### src/rtl/gray_sync_decoder_if.sv
// Gray-count decoder bundle: source drives g_in,
// decoder returns binary value, step pulses and lock/error status.
interface gray_sync_decoder_if #(
  parameter int ERR_W = 8
);
  logic [3:0]       g_in;
  logic [3:0]       b_out;
  logic             valid;
  logic             step_up;
  logic             step_dn;
  logic             jump_err;
  logic             locked;
  logic [ERR_W-1:0] err_cnt;

  modport master (
    output g_in,
    input  b_out, valid, step_up, step_dn,
    input  jump_err, locked, err_cnt
  );

  modport slave (
    input  g_in,
    output b_out, valid, step_up, step_dn,
    output jump_err, locked, err_cnt
  );
endinterface

### src/rtl/gray_sync_decoder.sv
// Synchronises an async 4-bit Gray count, decodes it to binary and
// classifies each change as +1, -1 or an illegal jump with lock tracking.
module gray_sync_decoder #(
  parameter int SYNC_STAGES = 2,
  parameter int LOCK_COUNT  = 4,
  parameter int ERR_W       = 8
) (
  input logic clk,
  input logic rst_n,
  gray_sync_decoder_if.slave bus
);
  localparam logic [1:0] S_INIT = 2'd0;
  localparam logic [1:0] S_ACQ  = 2'd1;
  localparam logic [1:0] S_LOCK = 2'd2;

  localparam logic [2:0] INIT_END = SYNC_STAGES[2:0];
  localparam logic [3:0] LOCK_END = LOCK_COUNT[3:0];

  logic [3:0]       sync_q [SYNC_STAGES];
  logic [3:0]       g_sync;
  logic [3:0]       g_prev;
  logic [3:0]       b_new;
  logic [3:0]       b_q;
  logic [1:0]       state;
  logic [2:0]       init_cnt;
  logic [3:0]       lock_cnt;
  logic [3:0]       lock_nxt;
  logic [ERR_W-1:0] err_q;
  logic             valid_q;
  logic             up_q;
  logic             dn_q;
  logic             err_p;
  logic             lock_q;
  logic             changed;
  logic             is_up;
  logic             is_dn;

  assign g_sync = sync_q[SYNC_STAGES-1];

  assign b_new[3] = g_sync[3];
  assign b_new[2] = b_new[3] ^ g_sync[2];
  assign b_new[1] = b_new[2] ^ g_sync[1];
  assign b_new[0] = b_new[1] ^ g_sync[0];

  assign changed  = g_sync != g_prev;
  assign is_up    = b_new == 4'(b_q + 4'd1);
  assign is_dn    = b_new == 4'(b_q - 4'd1);
  assign lock_nxt = (lock_cnt == LOCK_END) ? lock_cnt
                                           : lock_cnt + 4'd1;

  always_ff @(posedge clk or negedge rst_n) begin
    if (!rst_n) begin
      for (int i = 0; i < SYNC_STAGES; i++) sync_q[i] <= '0;
    end else begin
      sync_q[0] <= bus.g_in;
      for (int i = 1; i < SYNC_STAGES; i++)
        sync_q[i] <= sync_q[i-1];
    end
  end

  always_ff @(posedge clk or negedge rst_n) begin
    if (!rst_n) begin
      state    <= S_INIT;
      init_cnt <= '0;
      lock_cnt <= '0;
      g_prev   <= '0;
      b_q      <= '0;
      valid_q  <= 1'b0;
      up_q     <= 1'b0;
      dn_q     <= 1'b0;
      err_p    <= 1'b0;
      lock_q   <= 1'b0;
      err_q    <= '0;
    end else begin
      up_q  <= 1'b0;
      dn_q  <= 1'b0;
      err_p <= 1'b0;
      if (state == S_INIT) begin
        if (init_cnt == INIT_END) begin
          g_prev  <= g_sync;
          b_q     <= b_new;
          valid_q <= 1'b1;
          state   <= S_ACQ;
        end else begin
          init_cnt <= init_cnt + 3'd1;
        end
      end else if (changed) begin
        g_prev <= g_sync;
        b_q    <= b_new;
        unique case (1'b1)
          is_up, is_dn: begin
            up_q     <= is_up;
            dn_q     <= is_dn;
            lock_cnt <= lock_nxt;
            if (lock_nxt == LOCK_END) begin
              lock_q <= 1'b1;
              state  <= S_LOCK;
            end
          end
          default: begin
            // error drops lock on the same edge the pulse rises
            err_p    <= 1'b1;
            lock_cnt <= '0;
            lock_q   <= 1'b0;
            state    <= S_ACQ;
            if (err_q != '1) err_q <= err_q + 1'b1;
          end
        endcase
      end
    end
  end

  assign bus.b_out    = b_q;
  assign bus.valid    = valid_q;
  assign bus.step_up  = up_q;
  assign bus.step_dn  = dn_q;
  assign bus.jump_err = err_p;
  assign bus.locked   = lock_q;
  assign bus.err_cnt  = err_q;
endmodule

### src/flat_wrapper.sv
// flat-port wrapper written by rule: the top's interface ports become plain ports
module gray_sync_decoder_flat 
#(
  parameter int SYNC_STAGES = 2,
  parameter int LOCK_COUNT  = 4,
  parameter int ERR_W       = 8
)
  (clk, rst_n, bus_g_in, bus_b_out, bus_valid, bus_step_up, bus_step_dn, bus_jump_err, bus_locked, bus_err_cnt);
  gray_sync_decoder_if #(.ERR_W(ERR_W)) bus_i ();
  input logic clk;
  input logic rst_n;
  input wire logic [$bits(bus_i.g_in)-1:0] bus_g_in;
  output wire logic [$bits(bus_i.b_out)-1:0] bus_b_out;
  output wire logic [$bits(bus_i.valid)-1:0] bus_valid;
  output wire logic [$bits(bus_i.step_up)-1:0] bus_step_up;
  output wire logic [$bits(bus_i.step_dn)-1:0] bus_step_dn;
  output wire logic [$bits(bus_i.jump_err)-1:0] bus_jump_err;
  output wire logic [$bits(bus_i.locked)-1:0] bus_locked;
  output wire logic [$bits(bus_i.err_cnt)-1:0] bus_err_cnt;
  assign bus_i.g_in = bus_g_in;
  assign bus_b_out = bus_i.b_out;
  assign bus_valid = bus_i.valid;
  assign bus_step_up = bus_i.step_up;
  assign bus_step_dn = bus_i.step_dn;
  assign bus_jump_err = bus_i.jump_err;
  assign bus_locked = bus_i.locked;
  assign bus_err_cnt = bus_i.err_cnt;
  gray_sync_decoder #(.SYNC_STAGES(SYNC_STAGES), .LOCK_COUNT(LOCK_COUNT), .ERR_W(ERR_W)) u_core (.clk(clk), .rst_n(rst_n), .bus(bus_i));
endmodule
### config.mk
export PLATFORM = ihp-sg13g2
export DESIGN_NAME = gray_sync_decoder_flat
export DESIGN_NICKNAME = d
export VERILOG_FILES = /design/src/rtl/gray_sync_decoder_if.sv /design/src/rtl/gray_sync_decoder.sv /design/src/flat_wrapper.sv
export SDC_FILE = /design/constraint.sdc
export NUM_CORES = 1
export LEC_CHECK = 0
export BUFFER_PORTS_ARGS = -buffer_cell sg13g2_buf_2
export CAP_MARGIN = 20
export CORE_MARGIN = 20
export CORE_UTILIZATION = 52
export CTS_CLUSTER_DIAMETER = 30
export CTS_CLUSTER_SIZE = 4
export DETAILED_ROUTE_END_ITERATION = 10
export PLACE_DENSITY = 0.75
export SLEW_MARGIN = 20
export SYNTH_ARGS = -nofsm -noshare
export SYNTH_HDL_FRONTEND = slang
export SYNTH_SLANG_ARGS = --single-unit
export TNS_END_PERCENT = 1
### constraint.sdc
create_clock -name clk -period 1.47 [get_ports clk]
set_input_delay 0.0735 -clock clk [delete_from_list [all_inputs] [get_ports clk]]
set_output_delay 0.0735 -clock clk [all_outputs]
set_load 0.05 [all_outputs]
==> summary.md, run 1 <==
| Metric | Value |
|---|---|
| Final worst setup slack | `-0.0219 ns` |
| Final period utilization | `1.01` |
| H-tree levels | `3` |
| Min Tclk post-route | `between 1 and 1.5 ns` |
| Clock transition at path regs | `0.04 ns` |
| Largest net degree at the start of global routing | `9` |
| Maximum vdd drop | `8.01 mV` |
| Antenna Nets Post-Route | `0` |
| Diodes inserted | `0` |
| Slew HR | `0.896` |
| All-Layer GR Usage | `0.0587` |
| GRT busiest layer | `Metal2` |
| Reg2Reg Setup Slack | `-0.02 ns` |
| Starting Density | `0.552` |
| Critical Path Start Type | `flip-flop` |
| Syn Inst Count | `185` |
| Post-synthesis sequential area ratio | `0.545` |
| MaxCap Viol Count | `0` |
| Status | `finished with violations` |
| RSZ-0062 raised after global routing | `true` |
| 1st-iter DRT viols | `133` |
| WHS | `approximately 0.075 ns` |
| NetSw | `0.000786 W` |
| Share of cells above drive strength 1 | `0.214` |
| Worst Reg-to-Reg Cells | `9` |
| Mean post-synth cell area | `18.0 sq um` |
| Combinational share of power | `0.254` |
| Actual slew at the worst max-slew pin | `0.261 ns` |
| Max-fanout violation count | `0` |
| Power Density | `between 700 and 800 nW/um^2` |
| Fin nets | `249` |
| GPL Wtd Cong | `0.495` |
| CTS buffer count | `9` |
| Biggest area consumer among synthesized cells | `dfrbpq_1` |
| Metal2 Usage GRT | `0.156` |
| CP Launch Point | `u_core.g_sync[2]` |
| Fillers | `299` |
| Unique masters post-synth | `28` |
| Synth-to-layout area growth | `19.3%` |
| Total clock sinks | `37` |
| Routed length per placed instance | `22.8 um` |
| Root Driver | `buf_4` |
| First-pass GRT wire length | `9170 um` |
| Post-Syn Area | `approximately 3300 sq um` |
| Drt total wl | `5660 um` |
| Die Span Y | `120 um` |
| Critical Path AT | `approximately 1.6 ns` |
| Post-synth net total | `191` |
| Clock group share of total power | `0.172` |
| Worst flop-to-flop path endpoint | `u_core.lock_cnt[3]` |
| Sw Ratio | `0.272` |
| Max Slew Vio Count | `0` |
| Highest Clock Rate | `0.670 GHz` |
| Setup crit end kind | `flip-flop` |
| Antenna violations before repair | `0` |
| I/O Pins | `23` |
| Via density | `6.19` |
| Via count | `1536` |
| Final setup fails | `6` |
| Clk buf depth | `2` |
| Routed length on Metal2 | `around 3000 um` |
| GRT overflow | `0` |
| Setup Crit Path Kind | `reg -> reg` |
| Placement Rows | `20` |
| GRT Metal3 Usage | `0.0860` |
| RR Startpoint | `u_core.g_sync[2]` |
| CP required | `~1.6 ns` |
| Worst Skew | `0.00673 ns` |
| Number of synthesized register bits | `37` |
| Residual DRC count | `0` |
| HPWL Detailed | `4120 um` |
| Multi-input logic area | `1420 sq um` |
| Setup TNS | `-0.100 ns` |
| Clock latency on the worst-skew pair | `about 0.23 ns` |
| Die width | `120 um` |
| Largest cells by area after synthesis | `dfrbpq_1 (54%), xnor2_1 (7.0%), mux2_1 (4.4%), nor2_1 (3.3%), o21ai_1 (3.3%)` |
| Die footprint | `14400 sq um` |
| Global routing Metal4 resource utilization | `0.00235` |
| CTS tree | `done` |
| P_int | `0.00210 W` |
| Drt pass-1 iters | `4` |
| Synth top area share | `0.545` |
| Synth warnings | `1` |
| Hold WC Path Type | `in -> async` |
| DR WL Metal4 | `296 um` |
| Final Util | `0.659` |
| Final Hold Viols | `0` |
| Leak | `151 nW` |
| Reg power frac | `0.574` |
| Vias in the first global route | `between 1500 and 2000` |
| Metal3 wire len | `2370 um` |
| Max FO, Critical Path | `5` |
| CP Capture Point | `u_core.lock_cnt[3]` |
| # port buffers | `22` |
| Reg area | `1820 sq um` |
| CORE AREA | `6020 sq um` |
| Violated checks | `negative setup slack` |
| Top_reg_cell synth | `dfrbpq_1` |
| # Taps | `0` |
## stage by stage
stage / std cells / worst slack [ns] / power [W] / cell area, sq um
after detailed placement: 226 / -0.0312 / 0.00238 / 3680
after global placement: 226 / 0.0269 / 0.00235 / 3680
final: 248 / -0.0219 / 0.00289 / 3970
after floorplan: 185 / -0.0294 / 0.00215 / 3330
after global routing: 248 / -0.103 / 0.00301 / 3970
after CTS: 247 / -0.00461 / 0.00290 / 3940
## flip-flops by register name (all words and copies together) (netlist names)
| name | flops |
|---|---|
| u_core.bus.err_cnt | 8 |
| u_core.g_prev | 4 |
| u_core.g_sync | 4 |
| u_core.lock_cnt | 4 |
| u_core.sync_q | 4 |
| u_core.bus.b_out | 3 |
| u_core.init_cnt | 3 |
| u_core.state | 2 |
| u_core.bus.jump_err | 1 |
| u_core.bus.locked | 1 |
| u_core.bus.step_dn | 1 |
| u_core.bus.step_up | 1 |
| u_core.bus.valid | 1 |
## cell usage after synthesis (all sizes together) (7+ instances only)
library cell,count
o21ai,12
inv,9
a21oi,7
mux2,8
nand2,14
xnor2,16
nor3,7
nor2b,8
nand2b,8
nor2,15
buf,7
nand3,9
dfrbpq,37
## worst max-delay path, stage by stage (launching register included)
cell and delay [ns]:
dfrbpq_2 0.19, xor2_1 0.14, xor2_1 0.19, xnor2_1 0.12
and3_1 0.11, a221oi_1 0.16, buf_4 0.15, buf_2 0.09
and2_2 0.14, o21ai_1 0.07
## power groups by stage
stage | clock network (W) | registers (W) | logic, W
after floorplan | 0 | 0.00185 | 0.000294
after global routing | 0.000560 | 0.00167 | 0.000786
after detailed placement | 0 | 0.00167 | 0.000709
after CTS | 0.000515 | 0.00165 | 0.000729
after global placement | 0 | 0.00165 | 0.000694
final | 0.000497 | 0.00165 | 0.000733
## cells by family (layout without fill, tap and decap cells)
| logic type | Yosys count | after routing | share of synthesized area |
|---|---|---|---|
| multiplexers | 8 | 8 | 0.0436 |
| buffers and inverters | 16 | 79 | 0.0376 |
| AND/OR/NAND/NOR | 78 | 78 | 0.209 |
| XOR/XNOR | 18 | 18 | 0.0785 |
| flip-flops | 37 | 37 | 0.545 |
| AO/OA/AOI/OAI | 28 | 28 | 0.0861 |
## worst min path at each step
stage | startpoint | cells past startpoint | slack [ns] | endpoint
after floorplan | bus_g_in[0] | 0 | 0.11 | u_core.sync_q[4]
after global placement | bus_g_in[0] | 1 | 0.17 | u_core.sync_q[4]
after detailed placement | bus_g_in[0] | 1 | 0.16 | u_core.sync_q[4]
after CTS | rst_n | 1 | 0.07 | u_core.bus.err_cnt[3]
after global routing | rst_n | 1 | 0.06 | u_core.bus.err_cnt[3]
final | rst_n | 1 | 0.07 | u_core.bus.err_cnt[3]
## area by class of cell
type,instances,area share
inverter,9,0.0123
clock inverter,3,0.00411
timing repair buffer,54,0.128
sequential,37,0.459
clock buffer,13,0.0402
multi-input combinational,132,0.357
## metal layers
metal / share of wire / up-vias
Metal1: - / 785
Metal2: 0.53 / 688
Metal4: 0.052 / 0
Metal3: 0.42 / 63
Metal5: 0 / -
## cells in the final DEF, fill, tap and decap left out, types with 4 or more instances in the layout
| cell type | Yosys | routed |
|---|---|---|
| buf_4 | 3 | 10 |
| dfrbpq_1 | 37 | 32 |
| nand2b_1 | 8 | 7 |
| o21ai_1 | 12 | 12 |
| inv_1 | 9 | 12 |
| dfrbpq_2 | 0 | 5 |
| a221oi_1 | 4 | 4 |
| mux2_1 | 8 | 8 |
| nand2_1 | 14 | 11 |
| buf_2 | 2 | 30 |
| nor2b_1 | 8 | 8 |
| nor2_1 | 15 | 14 |
| nand3_1 | 9 | 9 |
| a21oi_1 | 7 | 7 |
| nor3_1 | 7 | 6 |
| dlygate4sd3_1 | 0 | 4 |
| a22oi_1 | 4 | 4 |
| xnor2_1 | 16 | 16 |
| nand4_1 | 4 | 4 |
| buf_1 | 2 | 22 |
## timing repair
item | 4_1_cts | 5_1_grt
gates resized for setup | 4 | 7
pin swaps | 3 | 7
endpoints found under the hold margin | 4 | 0
hold buffers | 4 | 0
setup buffers | 1 | 1
endpoints found under the setup margin | 13 | 17
No activity file was read; power rests on OpenSTA's default activity.
==> run 2, diff against run 1 <==
- ABC_AREA: not set -> 1
- CORE_UTILIZATION: 52 -> 51
- PLACE_DENSITY: 0.75 -> 0.74
==> summary.md, run 2 <==
| Metric | Value |
|---|---|
| Antenna violations before repair | `0 (unchanged)` |
| Share of cells above drive strength 1 | `0.233 (+0.0196)` |
| Synth warnings | `1 (unchanged)` |
| Final period utilization | `0.943 (-0.0723)` |
| Post-Syn Area | `3190 sq um (-4.2%)` |
| Top_reg_cell synth | `dfrbpq_1` |
| Most instantiated cells after synthesis | `dfrbpq_1 (37), nand2_1 (34), nand3_1 (20)` |
| Via count | `1370 (-11%)` |
| Min Tclk post-route | `1.39 ns (-0.106 ns)` |
| Non-Filler Instances | `240 (-3.2%)` |
| Leak | `157 nW (+4.4%)` |
| HPWL Detailed | `3700 um (-10%)` |
| CORE AREA | `5950 sq um (-1.2%)` |
| MaxCap Viol Count | `0 (unchanged)` |
| Number of synthesized register bits | `37 (unchanged)` |
| Syn Inst Count | `187 (+1.1%)` |
| Clock latency on the worst-skew pair | `0.22 ns (about the same)` |
| Total clock sinks | `37 (unchanged)` |
| Root Driver | `buf_4` |
| Max FO, Critical Path | `7 (+2)` |
| Synth top area share | `0.569 (+0.0238)` |
| DR WL Metal4 | `141 um (-52%)` |
| Hold WC Path Type | `in -> async` |
| Setup Crit Path Kind | `reg -> reg` |
| 1st-iter DRT viols | `49 (-63%)` |
| CP delay by family, top | `simple AND/OR/NAND/NOR gates` |
| Fillers | `326 (+9.0%)` |
| Largest net degree at the start of global routing | `9 (unchanged)` |
| Synth-to-layout area growth | `16.4%` |
| Antenna Nets Post-Route | `0 (unchanged)` |
| # port buffers | `22 (unchanged)` |
| Dpl cells | `215 (-4.9%)` |
| Fin nets | `245 (-1.6%)` |
| Slew HR | `0.883 (-0.0130)` |
| Routed length on Metal2 | `2810 um (-6.0%)` |
| All-Layer GR Usage | `0.0529 (-0.00582)` |
| Largest register FFs | `8 (unchanged)` |
| Maximum vdd drop | `9.00 mV (+12%)` |
| Placement Rows | `20 (unchanged)` |
| Status | `finished, final reports clean` |
| Post-synthesis sequential area ratio | `0.569 (+0.0238)` |
| Drt total wl | `5040 um (-11%)` |
| Most common cell in the synthesized netlist | `dfrbpq_1` |
| Unique masters post-synth | `24 (-14%)` |
| I/O Pins | `23 (unchanged)` |
| Final Hold Viols | `0 (unchanged)` |
| Diodes inserted | `0 (unchanged)` |
| Actual slew at the worst max-slew pin | `0.293 ns (+0.0325 ns)` |
| CP max-delay cell | `dfrbpq_2` |
| Highest Clock Rate | `0.722 GHz (+7.7%)` |
| CTS buffer count | `9 (unchanged)` |
| Critical Path AT | `1.48 ns (-0.11 ns)` |
| GPL Wtd Cong | `0.493 (-0.48%)` |
| Starting Density | `0.536 (-0.0167)` |
| GRT overflow | `0 (unchanged)` |
| Max Slew Vio Count | `0 (unchanged)` |
| # Taps | `0 (unchanged)` |
| Die width | `119 um (-0.78%)` |
| RR Startpoint | `u_core.g_sync[3]` |
| Setup TNS | `0 ns (+0.100 ns)` |
| Setup crit end kind | `flip-flop` |
| Critical Path Start Type | `flip-flop` |
| Worst flop-to-flop path endpoint | `u_core.bus.err_cnt[0]` |
| Reg2Reg Setup Slack | `0.08 ns (+0.11 ns)` |
| CP required | `1.57 ns (about the same)` |
| Power Density | `944 nW/um^2 (+30%)` |
| Final setup fails | `0 (-6)` |
| Final Total Pwr | `0.00350 W (+21%)` |
| RSZ-0062 raised after global routing | `true` |
| Commonest non-fill, non-tap cell in the layout | `dfrbpq_1` |
| H-tree levels | `3 (unchanged)` |
| Cell breakdown of the critical path | `xnor2_1 -> nand2_2 -> nand2_2 -> nand2_2 -> nand3_1 -> nand2_2 -> nand2_2 -> nand3_1 -> inv_2 -> nand2_2 -> xnor2_1` |
| Crit path buffers/inverters | `1 (-1)` |
| First-pass GRT wire length | `8030 um (-12%)` |
| Largest cells by area after synthesis | `dfrbpq_1 (57%), nand2_1 (7.7%), nand3_1 (5.7%), xnor2_1 (4.1%), nand2_2 (3.8%)` |
| Crit path largest cell delay | `0.22 ns (+0.03 ns)` |
| Clk buf depth | `2 (unchanged)` |
| Die Span Y | `119 um (-0.78%)` |
| Biggest area consumer among synthesized cells | `dfrbpq_1` |
| Worst Skew | `0.00537 ns (-0.00136 ns)` |
| Drt pass-1 iters | `4 (unchanged)` |
| Mean post-synth cell area | `17.0 sq um (-5.2%)` |
| Metal3 wire len | `2090 um (-12%)` |
| Worst Reg-to-Reg Cells | `11 (+2)` |
| Post-synth net total | `193 (+1.0%)` |
| Commonest non-fill, non-tap cells in the layout | `dfrbpq_1 (35), nand2_1 (33), buf_2 (24)` |
| Die footprint | `14200 sq um (-1.6%)` |
| CTS tree | `done` |
| Vias in the first global route | `1360 (-11%)` |
| Crit path top cell by count | `nand2_2` |
| Clock transition at path regs | `0.04 ns (about the same)` |
| Max-fanout violation count | `0 (unchanged)` |
| Routed length per placed instance | `21.0 um (-8.0%)` |
| Via density | `5.71 (-7.8%)` |
| Residual DRC count | `0 (unchanged)` |
==> run 2: how the worst max path moves through the flow <==
stage                           from                     to  slack (ns)  depth (start not counted)
4_1_cts             u_core.g_sync[2]  u_core.bus.err_cnt[0]       0.002                         11
6_report            u_core.g_sync[3]  u_core.bus.err_cnt[0]        0.08                         11
5_1_grt             u_core.g_sync[2]  u_core.bus.err_cnt[0]       -0.07                         11
3_5_place_dp        u_core.g_sync[3]  u_core.bus.err_cnt[0]        0.04                         11
3_3_place_gp        u_core.g_sync[3]  u_core.bus.err_cnt[5]         0.1                         12
2_1_floorplan  u_core.bus.err_cnt[0]  u_core.bus.err_cnt[0]        0.11                          9
==> run 2: per-stage QoR <==
step	utilization	worst slack (ns)	cell area (sq um)	hold WS (ns)
finish	0.623	0.0844	3710	0.100
CTS	0.609	0.00186	3620	0.0924
detailed placement	0.573	0.0351	3410	0.165
global placement	0.573	0.0951	3410	0.164
global route	0.623	-0.0654	3710	0.0806
floorplan	-	0.111	3190	0.106
==> run 2: area by class of cell <==
type	instances	area [sq um]	area share
clock buffers	9	131	0.0352
clock inverters	3	16.3	0.00440
repair buffers	44	399	0.108
multi-input cells	130	1250	0.336
inverters	17	102	0.0274
flip-flops and latches	37	1820	0.489
==> run 2: logic make-up (layout without fill, tap and decap cells) <==
logic type,after synthesis,in the layout,share of synthesized area
and+or+nand+nor,96,96,0.257
DFF,37,37,0.569
buffers and inverters,20,73,0.0461
AOI/OAI and AO/OA,17,17,0.0512
xor gates and xnor gates,17,17,0.0774
==> run 2: metal layers <==
layer	part of all wire	up-vias	global-route usage
Metal3	0.41	29	0.0820
Metal2	0.56	606	0.137
Metal4	0.028	0	0
Metal5	0	-	0
Metal1	-	735	-
==> run 2: power by group <==
part / total, W / switching (W) / internal (W)
Clock: 0.000457 / 0.000227 / 0.000230
Sequential: 0.00179 / 0.000112 / 0.00168
Combinational: 0.00126 / 0.000814 / 0.000446
Total: 0.00350 / 0.00115 / 0.00235
==> run 2: worst reg2reg max path: cells and delay by family, from the launching register on <==
| kind | cells | stage delay (ns) |
|---|---|---|
| buffers and inverters | 1 | 0.09 |
| flip-flops | 1 | 0.22 |
| XOR/XNOR | 2 | 0.28 |
| AND/OR/NAND/NOR | 8 | 0.68 |
==> run 2: timing repair <==
item,CTS,global route
gates resized for setup,0,5
hold buffers,4,0
hold endpoints to repair,4,0
setup endpoints to repair,0,19
setup buffers,0,9
==> run 3, diff against run 2 <==
- BUFFER_PORTS_ARGS: -buffer_cell sg13g2_buf_2 -> -buffer_cell sg13g2_buf_4
==> summary.md, run 3 (synthesized netlist as in run 2, its figures left out) <==
| Metric | Value |
|---|---|
| Drt total wl | `4950 um (-1.7%)` |
| WHS | `0.0539 ns (-0.0464 ns)` |
| Final Util | `0.640 (+0.0165)` |
| Hold WC Path Type | `in -> async` |
| Final Hold Viols | `0 (unchanged)` |
| RSZ-0062 raised after global routing | `true` |
| All-Layer GR Usage | `0.0522 (-0.000659)` |
| Highest Clock Rate | `0.736 GHz (+2.0%)` |
| GRT overflow | `0 (unchanged)` |
| Max-fanout violation count | `0 (unchanged)` |
| Routed length per placed instance | `21.0 um (about the same)` |
| Final period utilization | `0.924 (-0.0187)` |
| Worst Reg-to-Reg Cells | `11 (unchanged)` |
| Leak | `157 nW (about the same)` |
| Worst flop-to-flop path endpoint | `u_core.state[0]` |
| Power Density | `937 nW/um^2 (-0.75%)` |
| Die footprint | `14200 sq um (unchanged)` |
| Clock transition at path regs | `0.04 ns (about the same)` |
| Drt pass-1 iters | `4 (unchanged)` |
| Max FO, Critical Path | `5 (-2)` |
| Commonest non-fill, non-tap cell in the layout | `dfrbpq_1` |
| CP required | `1.58 ns (about the same)` |
| Largest net degree at the start of global routing | `9 (unchanged)` |
| Reg2Reg Setup Slack | `0.11 ns (+0.03 ns)` |
| Antenna violations before repair | `0 (unchanged)` |
| Root Driver | `buf_4` |
| H-tree levels | `3 (unchanged)` |
| Status | `finished, final reports clean` |
| Starting Density | `0.536 (unchanged)` |
| Min Tclk post-route | `1.36 ns (-0.0275 ns)` |
| Worst Skew | `0.00766 ns (+0.00229 ns)` |
| I/O Pins | `23 (unchanged)` |
| CTS tree | `done` |
| CTS buffer count | `9 (unchanged)` |
| Slew HR | `0.882 (-0.00121)` |
| Vias in the first global route | `1406 (+3.4%)` |
| First-pass GRT wire length | `8220 um (+2.3%)` |
| Maximum vdd drop | `11.0 mV (+22%)` |
| Die width | `119 um (unchanged)` |
| Largest register FFs | `8 (unchanged)` |
| Setup Crit Path Kind | `reg -> reg` |
| Total clock sinks | `37 (unchanged)` |
| 1st-iter DRT viols | `38 (-22%)` |
| Via density | `5.71 (about the same)` |
| Clock latency on the worst-skew pair | `0.22 ns (about the same)` |
| Die Span Y | `119 um (unchanged)` |
| RR Startpoint | `u_core.g_sync[3]` |
| # Taps | `0 (unchanged)` |
| Max Slew Vio Count | `0 (unchanged)` |
| HPWL Detailed | `3710 um (+0.44%)` |
| Actual slew at the worst max-slew pin | `0.296 ns (+0.00303 ns)` |
| Residual DRC count | `0 (unchanged)` |
| Synth-to-layout area growth | `19.5%` |
| Commonest non-fill, non-tap cells in the layout | `dfrbpq_1 (35), nand2_1 (32), buf_4 (32)` |
| Clk buf depth | `2 (unchanged)` |
| GPL Wtd Cong | `0.494 (+0.28%)` |
| Final setup fails | `0 (unchanged)` |
| DP Worst Slack | `0.0165 ns (-0.0186 ns)` |
| Share of cells above drive strength 1 | `0.242 (+0.00819)` |
| Setup crit end kind | `flip-flop` |
| CORE AREA | `5950 sq um (unchanged)` |
| Critical Path Start Type | `flip-flop` |
| Via count | `1347 (-1.7%)` |
| Critical Path AT | `1.46 ns (-0.02 ns)` |
| Fin nets | `241 (-1.6%)` |
| Diodes inserted | `0 (unchanged)` |
| Final worst setup slack | `0.112 ns (+0.0275 ns)` |
| MaxCap Viol Count | `0 (unchanged)` |
| # port buffers | `22 (unchanged)` |
| Antenna Nets Post-Route | `0 (unchanged)` |
| Placement Rows | `20 (unchanged)` |
run 3: changes by cell type in the layout (fill, tap and decap cells not counted), sizes merged:
cell / before / now
buf: 49 / 45
run 3: area by class of cell:
cell class	instances	area, sq um
inverters	17	102
flip-flops and latches	37	1820
clock buffers	9	131
fillers	303	2140
multi-input cells	130	1250
repair buffers	40	497
clock inverters	3	16.3
run 3: critical path: stages (launching register included):
cell,delay [ns]
dfrbpq_2,0.22
buf_1,0.09
xor2_1,0.15
a21oi_2,0.08
and2_1,0.08
nor3_1,0.15
nand2_2,0.09
nand3_1,0.08
buf_2,0.10
nand3_1,0.09
nand2_1,0.06
nand2_1,0.05
run 3: how the worst max path moves through the flow:
stage / cells past startpoint / startpoint / to / slack [ns]
6_report: 11 / u_core.g_sync[3] / u_core.state[0] / 0.11
3_5_place_dp: 11 / u_core.g_sync[3] / u_core.bus.err_cnt[0] / 0.02
3_3_place_gp: 10 / u_core.g_sync[3] / u_core.bus.err_cnt[0] / 0.06
5_1_grt: 12 / u_core.g_sync[2] / u_core.bus.err_cnt[6] / -0.03
2_1_floorplan: 9 / u_core.bus.err_cnt[0] / u_core.bus.err_cnt[0] / 0.11
4_1_cts: 9 / u_core.g_sync[3] / u_core.state[0] / 0.006
run 3: metal layers:
layer	global-route usage	up-vias	wire, um
Metal3	0.0765	18	2080
Metal1	-	730	-
Metal4	0	0	63
Metal5	0	-	0
Metal2	0.141	599	2810
run 3: metrics by stage:
step	std cells	TNS [ns]	power (W)	instance area, sq um
after floorplan	187	0	0.00270	3190
after global placement	214	0	0.00299	3530
after detailed placement	214	0	0.00304	3530
after CTS	231	0	0.00352	3750
after global routing	236	-0.0945	0.00375	3810
final	236	0	0.00357	3810
run 3: where the power goes:
group          switching (W)  internal (W)
sequential          0.000124       0.00168
combinational       0.000815      0.000500
clock               0.000224      0.000230
total                0.00116       0.00241
run 3: repair_timing:
| item | 4_1_cts | 5_1_grt |
|---|---|---|
| resized for setup | 0 | 6 |
| pin swaps | 3 | 5 |
| hold buffers | 4 | 0 |
| cloned | 0 | 0 |
| endpoints found under the setup margin | 1 | 15 |
| endpoints found under the hold margin | 4 | 0 |
| setup buffers | 1 | 5 |
